### config.mk
export PLATFORM = ihp-sg13g2
export DESIGN_NAME = clock_set_ctrl_flat
export DESIGN_NICKNAME = d
export VERILOG_FILES = /design/src/rtl/clock_pkg.sv /design/src/rtl/clock_set_ctrl_if.sv /design/src/rtl/btn_debounce.sv /design/src/rtl/clock_set_ctrl.sv /design/src/flat_wrapper.sv
export SDC_FILE = /design/constraint.sdc
export NUM_CORES = 1
export LEC_CHECK = 0
export ABC_AREA = 0
export BUFFER_PORTS_ARGS = -buffer_cell sg13g2_buf_2
export CORE_MARGIN = 20
export CORE_UTILIZATION = 49
export CTS_CLUSTER_DIAMETER = 80
export DETAILED_ROUTE_END_ITERATION = 12
export PLACE_DENSITY = 0.69
export SKIP_LAST_GASP = 1
export SLEW_MARGIN = 20
export SYNTH_ARGS = -nofsm -noshare
export SYNTH_HDL_FRONTEND = slang
export SYNTH_SLANG_ARGS = --single-unit
### constraint.sdc
create_clock -name clk -period 1.56 [get_ports clk]
set_input_delay 0.312 -clock clk [delete_from_list [all_inputs] [get_ports clk]]
set_output_delay 0.312 -clock clk [all_outputs]
set_load 0.1 [all_outputs]
### src/rtl/clock_pkg.sv
// Shared types and constants for the front-panel clock-setting controller.
//   set_state_t     : field-select FSM state, code equals the edit_field value
//   FIELD_*         : edit_field codes
//   BTN_SYNC_STAGES : flops in each button synchronizer
//   next_field()    : MODE-press successor state
//   field_code()    : edit_field value for a state
//   field_strobe()  : one-hot (active-high) strobe select, bit 0 = sec .. bit 5 = year
package clock_pkg;

  localparam int unsigned BTN_SYNC_STAGES = 2;

  localparam logic [2:0] FIELD_NONE = 3'd0;
  localparam logic [2:0] FIELD_SEC  = 3'd1;
  localparam logic [2:0] FIELD_MIN  = 3'd2;
  localparam logic [2:0] FIELD_HOUR = 3'd3;
  localparam logic [2:0] FIELD_DAY  = 3'd4;
  localparam logic [2:0] FIELD_MON  = 3'd5;
  localparam logic [2:0] FIELD_YEAR = 3'd6;

  typedef enum logic [2:0] {
    RUN    = 3'd0,
    E_SEC  = 3'd1,
    E_MIN  = 3'd2,
    E_HOUR = 3'd3,
    E_DAY  = 3'd4,
    E_MON  = 3'd5,
    E_YEAR = 3'd6
  } set_state_t;

  function automatic set_state_t next_field(input set_state_t s);
    set_state_t n;
    case (s)
      RUN:     n = E_SEC;
      E_SEC:   n = E_MIN;
      E_MIN:   n = E_HOUR;
      E_HOUR:  n = E_DAY;
      E_DAY:   n = E_MON;
      E_MON:   n = E_YEAR;
      default: n = RUN;
    endcase
    return n;
  endfunction

  function automatic logic [2:0] field_code(input set_state_t s);
    logic [2:0] c;
    case (s)
      E_SEC:   c = FIELD_SEC;
      E_MIN:   c = FIELD_MIN;
      E_HOUR:  c = FIELD_HOUR;
      E_DAY:   c = FIELD_DAY;
      E_MON:   c = FIELD_MON;
      E_YEAR:  c = FIELD_YEAR;
      default: c = FIELD_NONE;
    endcase
    return c;
  endfunction

  function automatic logic [5:0] field_strobe(input set_state_t s);
    logic [5:0] v;
    case (s)
      E_SEC:   v = 6'b000001;
      E_MIN:   v = 6'b000010;
      E_HOUR:  v = 6'b000100;
      E_DAY:   v = 6'b001000;
      E_MON:   v = 6'b010000;
      E_YEAR:  v = 6'b100000;
      default: v = 6'b000000;
    endcase
    return v;
  endfunction

endpackage

### src/rtl/clock_set_ctrl_if.sv
// Front-panel bus of the clock-setting controller.
//   btn_mode_n, btn_inc_n : raw active-low buttons (asynchronous)
//   tick_1hz              : one-clk pulse per second
//   run_en                : 1 = timekeeping allowed
//   edit_field            : 0 none, 1 sec .. 6 year
//   blink                 : display blink while editing
//   set_s .. set_y        : active-low one-clk increment strobes
// master = panel/environment side, slave = controller side.
interface clock_set_ctrl_if;
  logic       btn_mode_n;
  logic       btn_inc_n;
  logic       tick_1hz;
  logic       run_en;
  logic [2:0] edit_field;
  logic       blink;
  logic       set_s;
  logic       set_mi;
  logic       set_h;
  logic       set_d;
  logic       set_mon;
  logic       set_y;

  modport master (
    output btn_mode_n, btn_inc_n, tick_1hz,
    input  run_en, edit_field, blink, set_s, set_mi, set_h, set_d, set_mon, set_y
  );

  modport slave (
    input  btn_mode_n, btn_inc_n, tick_1hz,
    output run_en, edit_field, blink, set_s, set_mi, set_h, set_d, set_mon, set_y
  );
endinterface

### src/rtl/btn_debounce.sv
// Button conditioning: synchronizer, debounce counter and press-edge pulse.
//   clk, rst_n : clock, asynchronous active-low reset
//   btn_n_i    : raw active-low button
//   level_o    : debounced level (1 = released)
//   press_o    : one-clk pulse on the debounced 1->0 edge
// A stable raw edge produces press_o DEB_CYCLES + 3 clk later.
module btn_debounce import clock_pkg::*; #(
  parameter logic [19:0] DEB_CYCLES = 20'd500000
) (
  input  logic clk,
  input  logic rst_n,
  input  logic btn_n_i,
  output logic level_o,
  output logic press_o
);

  logic [BTN_SYNC_STAGES-1:0] sync_q, sync_d;
  logic [19:0]                cnt_q, cnt_d;
  logic                       level_q, level_d;
  logic                       level_dly_q;
  logic                       press_q, press_d;
  logic                       sync_out;

  assign sync_out = sync_q[BTN_SYNC_STAGES-1];

  always_comb begin
    sync_d  = {sync_q[BTN_SYNC_STAGES-2:0], btn_n_i};
    cnt_d   = cnt_q;
    level_d = level_q;
    if (sync_out == level_q) begin
      cnt_d = '0;
    end else if (cnt_q + 20'd1 >= DEB_CYCLES) begin
      // DEB_CYCLES consecutive differing samples: accept the new level
      cnt_d   = '0;
      level_d = sync_out;
    end else begin
      cnt_d = cnt_q + 20'd1;
    end
    press_d = level_dly_q & ~level_q;
  end

  // Idle (released) levels on reset so no spurious press follows reset.
  always_ff @(posedge clk or negedge rst_n) begin
    if (!rst_n) begin
      sync_q      <= '1;
      cnt_q       <= '0;
      level_q     <= 1'b1;
      level_dly_q <= 1'b1;
      press_q     <= 1'b0;
    end else begin
      sync_q      <= sync_d;
      cnt_q       <= cnt_d;
      level_q     <= level_d;
      level_dly_q <= level_q;
      press_q     <= press_d;
    end
  end

  assign level_o = level_q;
  assign press_o = press_q;

endmodule

### src/rtl/clock_set_ctrl.sv
// Front-panel setting controller for the century clock.
//   clk, rst_n : clock, asynchronous active-low reset
//   bus        : clock_set_ctrl_if.slave (buttons, tick_1hz, run_en, edit_field,
//                blink, active-low set_* strobes)
// MODE steps RUN -> sec -> min -> hour -> day -> month -> year -> RUN; INC
// strobes the selected field counter. Inactivity of TIMEOUT_S ticks returns to RUN.
// Optional build macro CLOCK_SET_AUTO_REPEAT_EN: holding INC auto-repeats one
// strobe per tick after REPEAT_DLY ticks.
module clock_set_ctrl import clock_pkg::*; #(
  parameter logic [19:0] DEB_CYCLES = 20'd500000,
  parameter logic [7:0]  TIMEOUT_S  = 8'd30,
  parameter logic [3:0]  REPEAT_DLY = 4'd2
) (
  input logic              clk,
  input logic              rst_n,
  clock_set_ctrl_if.slave  bus
);

  logic mode_press, mode_lvl;
  logic inc_press, inc_lvl;
  logic rep_fire;
  logic in_edit;

  set_state_t state_q, state_d;
  logic [7:0] to_cnt_q, to_cnt_d, to_cnt_inc;
  logic       blink_q, blink_d;
  logic [5:0] strb_q, strb_d;

  btn_debounce #(.DEB_CYCLES(DEB_CYCLES)) u_deb_mode (
    .clk     (clk),
    .rst_n   (rst_n),
    .btn_n_i (bus.btn_mode_n),
    .level_o (mode_lvl),
    .press_o (mode_press)
  );

  btn_debounce #(.DEB_CYCLES(DEB_CYCLES)) u_deb_inc (
    .clk     (clk),
    .rst_n   (rst_n),
    .btn_n_i (bus.btn_inc_n),
    .level_o (inc_lvl),
    .press_o (inc_press)
  );

  assign in_edit = (state_q != RUN);

`ifdef CLOCK_SET_AUTO_REPEAT_EN
  logic [3:0] rep_cnt_q, rep_cnt_d;
  logic       rep_cancel_q, rep_cancel_d;
  logic       unused_lvl;

  assign unused_lvl = mode_lvl;

  always_comb begin
    rep_cnt_d    = rep_cnt_q;
    rep_cancel_d = rep_cancel_q;
    rep_fire     = 1'b0;
    if (inc_lvl) begin
      // released: rearm
      rep_cnt_d    = '0;
      rep_cancel_d = 1'b0;
    end else if (mode_press) begin
      // MODE while INC held stops repeating until INC is released
      rep_cnt_d    = '0;
      rep_cancel_d = 1'b1;
    end else if (!in_edit) begin
      rep_cnt_d = '0;
    end else if (bus.tick_1hz && !rep_cancel_q) begin
      if (rep_cnt_q >= REPEAT_DLY) begin
        rep_fire = 1'b1;
      end else begin
        rep_cnt_d = rep_cnt_q + 4'd1;
      end
    end
  end

  always_ff @(posedge clk or negedge rst_n) begin
    if (!rst_n) begin
      rep_cnt_q    <= '0;
      rep_cancel_q <= 1'b0;
    end else begin
      rep_cnt_q    <= rep_cnt_d;
      rep_cancel_q <= rep_cancel_d;
    end
  end
`else
  logic unused_lvl;

  assign unused_lvl = ^{mode_lvl, inc_lvl, REPEAT_DLY};
  assign rep_fire   = 1'b0;
`endif

  assign to_cnt_inc = (to_cnt_q == 8'hFF) ? 8'hFF : to_cnt_q + 8'd1;

  always_comb begin
    state_d  = state_q;
    to_cnt_d = to_cnt_q;
    strb_d   = '0;
    if (mode_press) begin
      // MODE has priority; a coincident INC press is dropped
      state_d = next_field(state_q);
    end else if (in_edit && (inc_press || rep_fire)) begin
      strb_d   = field_strobe(state_q);
      to_cnt_d = '0;
    end else if (in_edit && bus.tick_1hz) begin
      to_cnt_d = to_cnt_inc;
      if (to_cnt_inc >= TIMEOUT_S) begin
        state_d = RUN;
      end
    end
    if (state_d != state_q) begin
      to_cnt_d = '0;
    end

    if (state_d != state_q) begin
      blink_d = 1'b0;
    end else if (in_edit && bus.tick_1hz) begin
      blink_d = ~blink_q;
    end else begin
      blink_d = blink_q;
    end
  end

  always_ff @(posedge clk or negedge rst_n) begin
    if (!rst_n) begin
      state_q  <= RUN;
      to_cnt_q <= '0;
      blink_q  <= 1'b0;
      strb_q   <= '0;
    end else begin
      state_q  <= state_d;
      to_cnt_q <= to_cnt_d;
      blink_q  <= blink_d;
      strb_q   <= strb_d;
    end
  end

  assign bus.run_en     = (state_q == RUN);
  assign bus.edit_field = field_code(state_q);
  assign bus.blink      = blink_q;
  assign bus.set_s      = ~strb_q[0];
  assign bus.set_mi     = ~strb_q[1];
  assign bus.set_h      = ~strb_q[2];
  assign bus.set_d      = ~strb_q[3];
  assign bus.set_mon    = ~strb_q[4];
  assign bus.set_y      = ~strb_q[5];

endmodule
### src/flat_wrapper.sv
// flat-port wrapper written by rule: the top's interface ports become plain ports
module clock_set_ctrl_flat import clock_pkg::*;
#(
  parameter logic [19:0] DEB_CYCLES = 20'd500000,
  parameter logic [7:0]  TIMEOUT_S  = 8'd30,
  parameter logic [3:0]  REPEAT_DLY = 4'd2
)
  (clk, rst_n, bus_btn_mode_n, bus_btn_inc_n, bus_tick_1hz, bus_run_en, bus_edit_field, bus_blink, bus_set_s, bus_set_mi, bus_set_h, bus_set_d, bus_set_mon, bus_set_y);
  clock_set_ctrl_if bus_i ();
  input logic clk;
  input logic rst_n;
  input wire logic [$bits(bus_i.btn_mode_n)-1:0] bus_btn_mode_n;
  input wire logic [$bits(bus_i.btn_inc_n)-1:0] bus_btn_inc_n;
  input wire logic [$bits(bus_i.tick_1hz)-1:0] bus_tick_1hz;
  output wire logic [$bits(bus_i.run_en)-1:0] bus_run_en;
  output wire logic [$bits(bus_i.edit_field)-1:0] bus_edit_field;
  output wire logic [$bits(bus_i.blink)-1:0] bus_blink;
  output wire logic [$bits(bus_i.set_s)-1:0] bus_set_s;
  output wire logic [$bits(bus_i.set_mi)-1:0] bus_set_mi;
  output wire logic [$bits(bus_i.set_h)-1:0] bus_set_h;
  output wire logic [$bits(bus_i.set_d)-1:0] bus_set_d;
  output wire logic [$bits(bus_i.set_mon)-1:0] bus_set_mon;
  output wire logic [$bits(bus_i.set_y)-1:0] bus_set_y;
  assign bus_i.btn_mode_n = bus_btn_mode_n;
  assign bus_i.btn_inc_n = bus_btn_inc_n;
  assign bus_i.tick_1hz = bus_tick_1hz;
  assign bus_run_en = bus_i.run_en;
  assign bus_edit_field = bus_i.edit_field;
  assign bus_blink = bus_i.blink;
  assign bus_set_s = bus_i.set_s;
  assign bus_set_mi = bus_i.set_mi;
  assign bus_set_h = bus_i.set_h;
  assign bus_set_d = bus_i.set_d;
  assign bus_set_mon = bus_i.set_mon;
  assign bus_set_y = bus_i.set_y;
  clock_set_ctrl #(.DEB_CYCLES(DEB_CYCLES), .TIMEOUT_S(TIMEOUT_S), .REPEAT_DLY(REPEAT_DLY)) u_core (.clk(clk), .rst_n(rst_n), .bus(bus_i));
endmodule
==> metrics.cfg, run 1 <==
[floorplan]
fp.dieArea_um2=22100
n_tap_cell=0
initial_core_util=0.505
num_rows=28
chipHeight_um=149
core_area_um2=11500
die_x_um=149
pin_count=16

[clock_network]
cts_tree=done
cts_hold_repair.buffers=0
clk_root_buffer_cell=sg13g2_buf_4
clock_sink_count=66
clk-insertion-delay-late_ns=0.33
cts_made_buffers=17
clk_pin_slew_ns=0.03
clock_path_buffers=2
cts.htree.levels=4

[worst_setup_path]
worst_ep_required_time_ns=1.25
critical_path_arrival_ns=1.11
critPathCaptureType=output pin
crit_path_start_kind=register
path_class=register to output pin
cp_max_fo=8

[global_routing]
global_route.usage.total=0.0535
gr-total-overflow=0
first_global_vias=2375
initial_antenna_violation_count=0
grt_pass1_wl_mm=13.5
grt_max_degree=17

[finish]
drive_gt1_frac=0.101
final_nets=380
antenna_cells=0
flow.area_growth_from_synthesis_pct=12.4
stdcell_count=387
nFillCells=640
finalCoreUtilization=0.567

[sta]
skew_ns=0.00246
worstMarginPinSlew_ns=0.349
slew_viol_final=0
period_needed_ns=1.43
finalCritPeriodShare=0.915
finalHoldViolCount=0
slew_headroom=0.861
number_of_max_fanout_violations_in_the_final_report=1
setup_total_negative_slack_ns=0
timing.fmax_mhz=701
setup_repair_after_global_routing_missed_its_margin=false
setup_viol_count_final=0

[logic_synthesis]
synth.lib_cells_used.distinct=31
ys_seq_area_frac=0.558
synth_cells=323
synthesis.yosys.warnings=1
synth_area_um2=5790
share_of_the_synthesized_area_in_the_top_cell_type=0.558
synth_largest_area_cell=sg13g2_dfrbpq_1
synthesis.area_per_instance_um2=17.9
mappedNetlistNets=328
netlist_top_cells_area=sg13g2_dfrbpq_1 56%, sg13g2_and3_1 4.6%, sg13g2_xnor2_1 4.5%
flip_flop_and_latch_count_after_synthesis=66

[power]
pwr_density_cell_nw_per_um2=590
power_mw=3.84
peakVddDrop_mv=4.56
static_leak_nw=337

[drt]
drcViolationCount=0
dr.pass1.iters=4
ant_nets=0
dr_total_vias=2328
drtIter0Drc=98
vias_per_instance=6.02
finalWirelength_mm=7.93
avgRoutedWirePerCell_um=20.5

[place]
port_buffers=15
finalWeightedCongestion=0.465
detailedPlacementHpwl_mm=5.93
dpl.cell_count=354

[min_path]
hold_class=input port to register

[outcome]
outcome=complete, but fails checks
violations=max-fanout violations

[run]
cap_violations=0

[worst max-delay path: stages (launching register included)]
cell and delay [ns]:
sg13g2_dfrbpq_1 0.19, sg13g2_buf_1 0.16, sg13g2_inv_1 0.09, sg13g2_a21oi_1 0.10
sg13g2_buf_2 0.24
[kinds of logic (layout without fill, tap and decap cells)]
| logic type | Yosys count | in the layout | share of synthesized area |
|---|---|---|---|
| buffers and inverters | 37 | 101 | 0.0432 |
| AO/OA/AOI/OAI | 37 | 37 | 0.0654 |
| multiplexers | 3 | 3 | 0.00940 |
| XOR/XNOR | 33 | 33 | 0.0827 |
| AND/OR/NAND/NOR | 147 | 147 | 0.241 |
| flip-flops | 66 | 66 | 0.558 |
[placed cells by master (no fill, tap or decap), drive strengths merged, types with 8 or more instances in the layout]
master,netlist,final
nor2,31,31
xor2,15,15
nand3,19,19
nand2,22,22
nand4,8,8
xnor2,18,18
inv,29,43
o21ai,16,16
buf,7,58
a21oi,12,12
and3,21,21
dfrbpq,66,66
nor3,13,13
and2,9,9
[worst paths after layout]
path | from | to | slack, ns | cells past startpoint
max | u_core.state_q[1] | bus_edit_field[1] | 0.13 | 4
min | bus_btn_inc_n | u_core.u_deb_inc.sync_q[0] | 0.09 | 2
max reg2reg | u_core.u_deb_inc.cnt_q[5] | u_core.u_deb_inc.cnt_q[2] | 0.17 | 7
min reg2reg | u_core.u_deb_inc.sync_q[0] | u_core.u_deb_inc.sync_q[1] | 0.19 | 0
max in group asynchronous | rst_n | u_core.u_deb_mode.cnt_q[1] | 0.89 | 3
min in group asynchronous | rst_n | u_core.to_cnt_q[2] | 0.18 | 1
[repair_timing]
| item | in CTS | in global routing |
|---|---|---|
| hold endpoints to repair | 0 | 0 |
| setup endpoints to repair | 0 | 16 |
| setup buffers | 0 | 2 |
| gates resized for setup | 0 | 1 |
[routing by layer]
layer / up-vias / track usage / wire (um)
Metal4: 0 / 0 / 53
Metal1: 1271 / - / -
Metal3: 12 / 0.0818 / 3540
Metal5: - / 0 / 0
Metal2: 1045 / 0.139 / 4340
[sequential cells by signal (all words and copies together) (netlist names), 2 cells and up]
signal / count
u_core.state_q: 3
u_core.strb_q: 6
u_core.to_cnt_q: 8
u_core.u_deb_inc.cnt_q: 19
u_core.u_deb_inc.sync_q: 2
u_core.u_deb_mode.cnt_q: 19
u_core.u_deb_mode.sync_q: 2
[report_power, final]
| part | total, mW | switching, mW | internal [mW] |
|---|---|---|---|
| registers | 2.38 | 0.0340 | 2.35 |
| logic | 0.180 | 0.127 | 0.0533 |
| clock network | 1.28 | 0.481 | 0.798 |
| total | 3.84 | 0.642 | 3.20 |
[Yosys cell counts (all sizes together)]
| master | count |
|---|---|
| dfrbpq | 66 |
| nor2 | 31 |
| inv | 29 |
| nand2 | 22 |
| and3 | 21 |
| nand3 | 19 |
| xnor2 | 18 |
| o21ai | 16 |
| xor2 | 15 |
| nor3 | 13 |
| a21oi | 12 |
| and2 | 9 |
| nand4 | 8 |
| a221oi | 7 |
| buf | 7 |
| nor2b | 6 |
| or2 | 5 |
| nor4 | 4 |
| or3 | 4 |
| mux2 | 3 |
| and4 | 2 |
| nand3b | 2 |
| a21o | 1 |
| a22oi | 1 |
| dlygate4sd2 | 1 |
| or4 | 1 |
[stage by stage]
stage	worst slack [ns]	area (um^2)	hold slack (ns)
6_report	0.133	6510	0.0898
5_1_grt	0.0374	6510	0.0661
4_1_cts	0.0729	6480	0.0806
3_5_place_dp	0.0939	6010	0.186
3_3_place_gp	0.164	6010	0.185
2_1_floorplan	0.296	5790	0.184
[area by class of cell]
cell class | instances | area (um^2) | area share
Clock inverter | 14 | 76.2 | 0.0117
Inverter | 29 | 158 | 0.0242
Sequential cell | 66 | 3230 | 0.497
Clock buffer | 17 | 392 | 0.0602
Timing Repair Buffer | 41 | 330 | 0.0507
Multi-Input combinational cell | 220 | 2320 | 0.356
(Power assumes the default switching activity.)
==> run 2: changes to the inputs <==
--- a/config.mk
+++ b/config.mk
@@ -11,6 +11,7 @@
 export CORE_UTILIZATION = 49
 export CTS_CLUSTER_DIAMETER = 80
 export DETAILED_ROUTE_END_ITERATION = 12
+export GPL_ROUTABILITY_DRIVEN = 0
 export PLACE_DENSITY = 0.69
 export SKIP_LAST_GASP = 1
 export SLEW_MARGIN = 20
==> constraint.sdc (replaced) <==
create_clock -name clk -period 1.56 [get_ports clk]
set_input_delay 0 -clock clk [delete_from_list [all_inputs] [get_ports clk]]
set_output_delay 0 -clock clk [all_outputs]
set_load 0.1 [all_outputs]
==> run 2 against run 1 <==
Net effect: the run still ends with max-fanout violations unresolved; clock skew is 0.00096 ns higher; fmax rose by 6.0%; first-iteration DRC count stayed put; sequential power barely moved; hold slack improved by 0.053 ns; die area did not move; sequential share of layout area is 0.18 points lower; cell count did not move; final area is 0.36% higher; power up 0.19%; setup slack gained 0.081 ns; via count up 0.13%; highest routed layer unchanged.
==> metrics.cfg, run 2 (synthesized netlist as in run 1, its figures left out) <==
[worst_setup_path]
worst_path_largest_cell_delay_ns=0.28  ; +0.04 ns
reg2reg_from=u_core.u_deb_inc.cnt_q[10]
cp_num_buf_inv=2  ; -1
reg2reg_to=u_core.u_deb_inc.cnt_q[11]
critical-path-slowest-cell=sg13g2_nor4_1
critPathCaptureType=register
path_cells=nor4_1 > and2_1 > a221oi_1 > o21ai_1 > buf_2 > buf_1 > and3_1
crit_path_start_kind=register
worst_ep_required_time_ns=1.77  ; +0.52 ns
path_class=register to register
endpoint=u_core.u_deb_inc.cnt_q[11]
critPathLaunch=u_core.u_deb_inc.cnt_q[10]
timing.critical_path.depth=7  ; +3
critical_path_arrival_ns=1.55  ; +0.44 ns
cp_max_fo=5  ; -3
regToRegSetupSlack_ns=0.21  ; +0.04 ns
reg2reg_depth=7  ; unchanged
cp_top_family=simple AND/OR/NAND/NOR gates

[clock_network]
clk_root_buffer_cell=sg13g2_buf_4
clock_path_buffers=2  ; unchanged
cts.htree.levels=4  ; unchanged
cts_made_buffers=17  ; unchanged
clk_pin_slew_ns=0.03  ; about the same
cts_tree=done
clock_sink_count=66  ; unchanged
clk-insertion-delay-late_ns=0.33  ; about the same

[finish]
final_nets=380  ; unchanged
antenna_cells=0  ; unchanged
drive_gt1_frac=0.0956  ; -0.00517
flow.area_growth_from_synthesis_pct=12.8
mostFrequentLayoutCell=sg13g2_dfrbpq_1
layout_top_registers=u_core.u_deb_inc.cnt_q: 19 flops, u_core.u_deb_mode.cnt_q: 19 flops, u_core.to_cnt_q: 8 flops
finalCoreUtilization=0.569  ; +0.00205
most-common-layout-cells=66 x sg13g2_dfrbpq_1, 43 x sg13g2_inv_1, 31 x sg13g2_nor2_1, 22 x sg13g2_nand2_1, 21 x sg13g2_and3_1
layout.cell_area.non_filler_um2=6530  ; +0.36%

[drt]
avgRoutedWirePerCell_um=20.9  ; +2.0%
vias_per_instance=6.02  ; +0.13%
drtIter0Drc=98  ; unchanged
ant_nets=0  ; unchanged
dr.pass1.iters=4  ; unchanged
finalWirelength_mm=8.09  ; +2.0%
drcViolationCount=0  ; unchanged
dr_total_vias=2331  ; +0.13%

[sta]
number_of_max_fanout_violations_in_the_final_report=1  ; unchanged
finalHoldViolCount=0  ; unchanged
skew_ns=0.00342  ; +0.000959 ns
timing.fmax_mhz=743  ; +6.0%
setup_viol_count_final=0  ; unchanged
finalCritPeriodShare=0.863  ; -0.0518
period_needed_ns=1.35  ; -0.0808 ns
setup_total_negative_slack_ns=0  ; unchanged
slew_headroom=0.870  ; +0.00869
setup_repair_after_global_routing_missed_its_margin=false
slew_viol_final=0  ; unchanged
worstMarginPinSlew_ns=0.327  ; -0.0218 ns

[floorplan]
num_rows=28  ; unchanged
core_area_um2=11500  ; unchanged
die_x_um=149  ; unchanged
chipHeight_um=149  ; unchanged
pin_count=16  ; unchanged
n_tap_cell=0  ; unchanged
initial_core_util=0.505  ; unchanged
fp.dieArea_um2=22100  ; unchanged

[global_routing]
grt_pass1_wl_mm=13.5  ; -0.16%
first_global_vias=2370  ; -0.21%
initial_antenna_violation_count=0  ; unchanged
grt_max_degree=17  ; unchanged
gr-total-overflow=0  ; unchanged
global_route.usage.total=0.0538  ; +0.000276

[outcome]
outcome=complete, but fails checks
violations=max-fanout violations

[run]
cap_violations=0  ; unchanged

[place]
detailedPlacementHpwl_mm=5.75  ; -3.0%
port_buffers=15  ; unchanged
placed_cell_area_um2=5980  ; -0.63%

[min_path]
hold_class=input port to register

[power]
power_mw=3.85  ; +0.19%
static_leak_nw=339  ; +0.86%
pwr_density_cell_nw_per_um2=589  ; -0.17%
peakVddDrop_mv=7.21  ; +58%

[run 2: what timing repair did]
item	CTS	global route
setup endpoints to repair	0	10
setup buffers	0	3
endpoints found under the hold margin	7	0
gates resized for setup	0	0
hold buffers	4	0
[run 2: power breakdown]
part           total (mW)  internal [mW]  switching [mW]
clock                1.28          0.798           0.484
sequential           2.38           2.35          0.0358
combinational       0.183         0.0565           0.126
total                3.85           3.20           0.647
[run 2: final cells by class]
cell class | instances | area (um^2)
clock buffer | 17 | 392
clock inverter | 14 | 76.2
fill | 617 | 4950
inverter | 29 | 158
multi-input combinational | 220 | 2310
sequential | 66 | 3230
timing repair buffer | 41 | 365
[run 2: worst min-delay path by stage]
stage,slack [ns],cells past startpoint,to,from
2_1_floorplan,0.05,1,u_core.u_deb_inc.sync_q[0],bus_btn_inc_n
3_3_place_gp,0.11,2,u_core.u_deb_mode.sync_q[0],bus_btn_mode_n
3_5_place_dp,0.11,2,u_core.u_deb_inc.sync_q[0],bus_btn_inc_n
4_1_cts,0.13,3,u_core.u_deb_mode.sync_q[0],bus_btn_mode_n
5_1_grt,0.12,3,u_core.u_deb_inc.sync_q[0],bus_btn_inc_n
6_report,0.14,3,u_core.u_deb_inc.sync_q[0],bus_btn_inc_n
[run 2: metrics by stage]
| step | setup WS (ns) | hold WS (ns) | cells |
|---|---|---|---|
| after floorplan | 0.296 | 0.0508 | 323 |
| after global placement | 0.170 | 0.111 | 349 |
| after detailed placement | 0.0996 | 0.112 | 349 |
| after CTS | 0.0659 | 0.129 | 384 |
| after global routing | 0.0749 | 0.122 | 387 |
| final | 0.214 | 0.143 | 387 |
[run 2: worst min-delay path, delay by kind of cell]
kind | cells | cell delay, ns
buf+inv | 3 | 0.43
[run 2: routing by layer]
metal   wire length (um)  global-route usage  share of wire
Metal2              4330               0.139           0.54
Metal3              3560              0.0833           0.44
Metal4               199                   0          0.025
Metal5                 0                   0              0
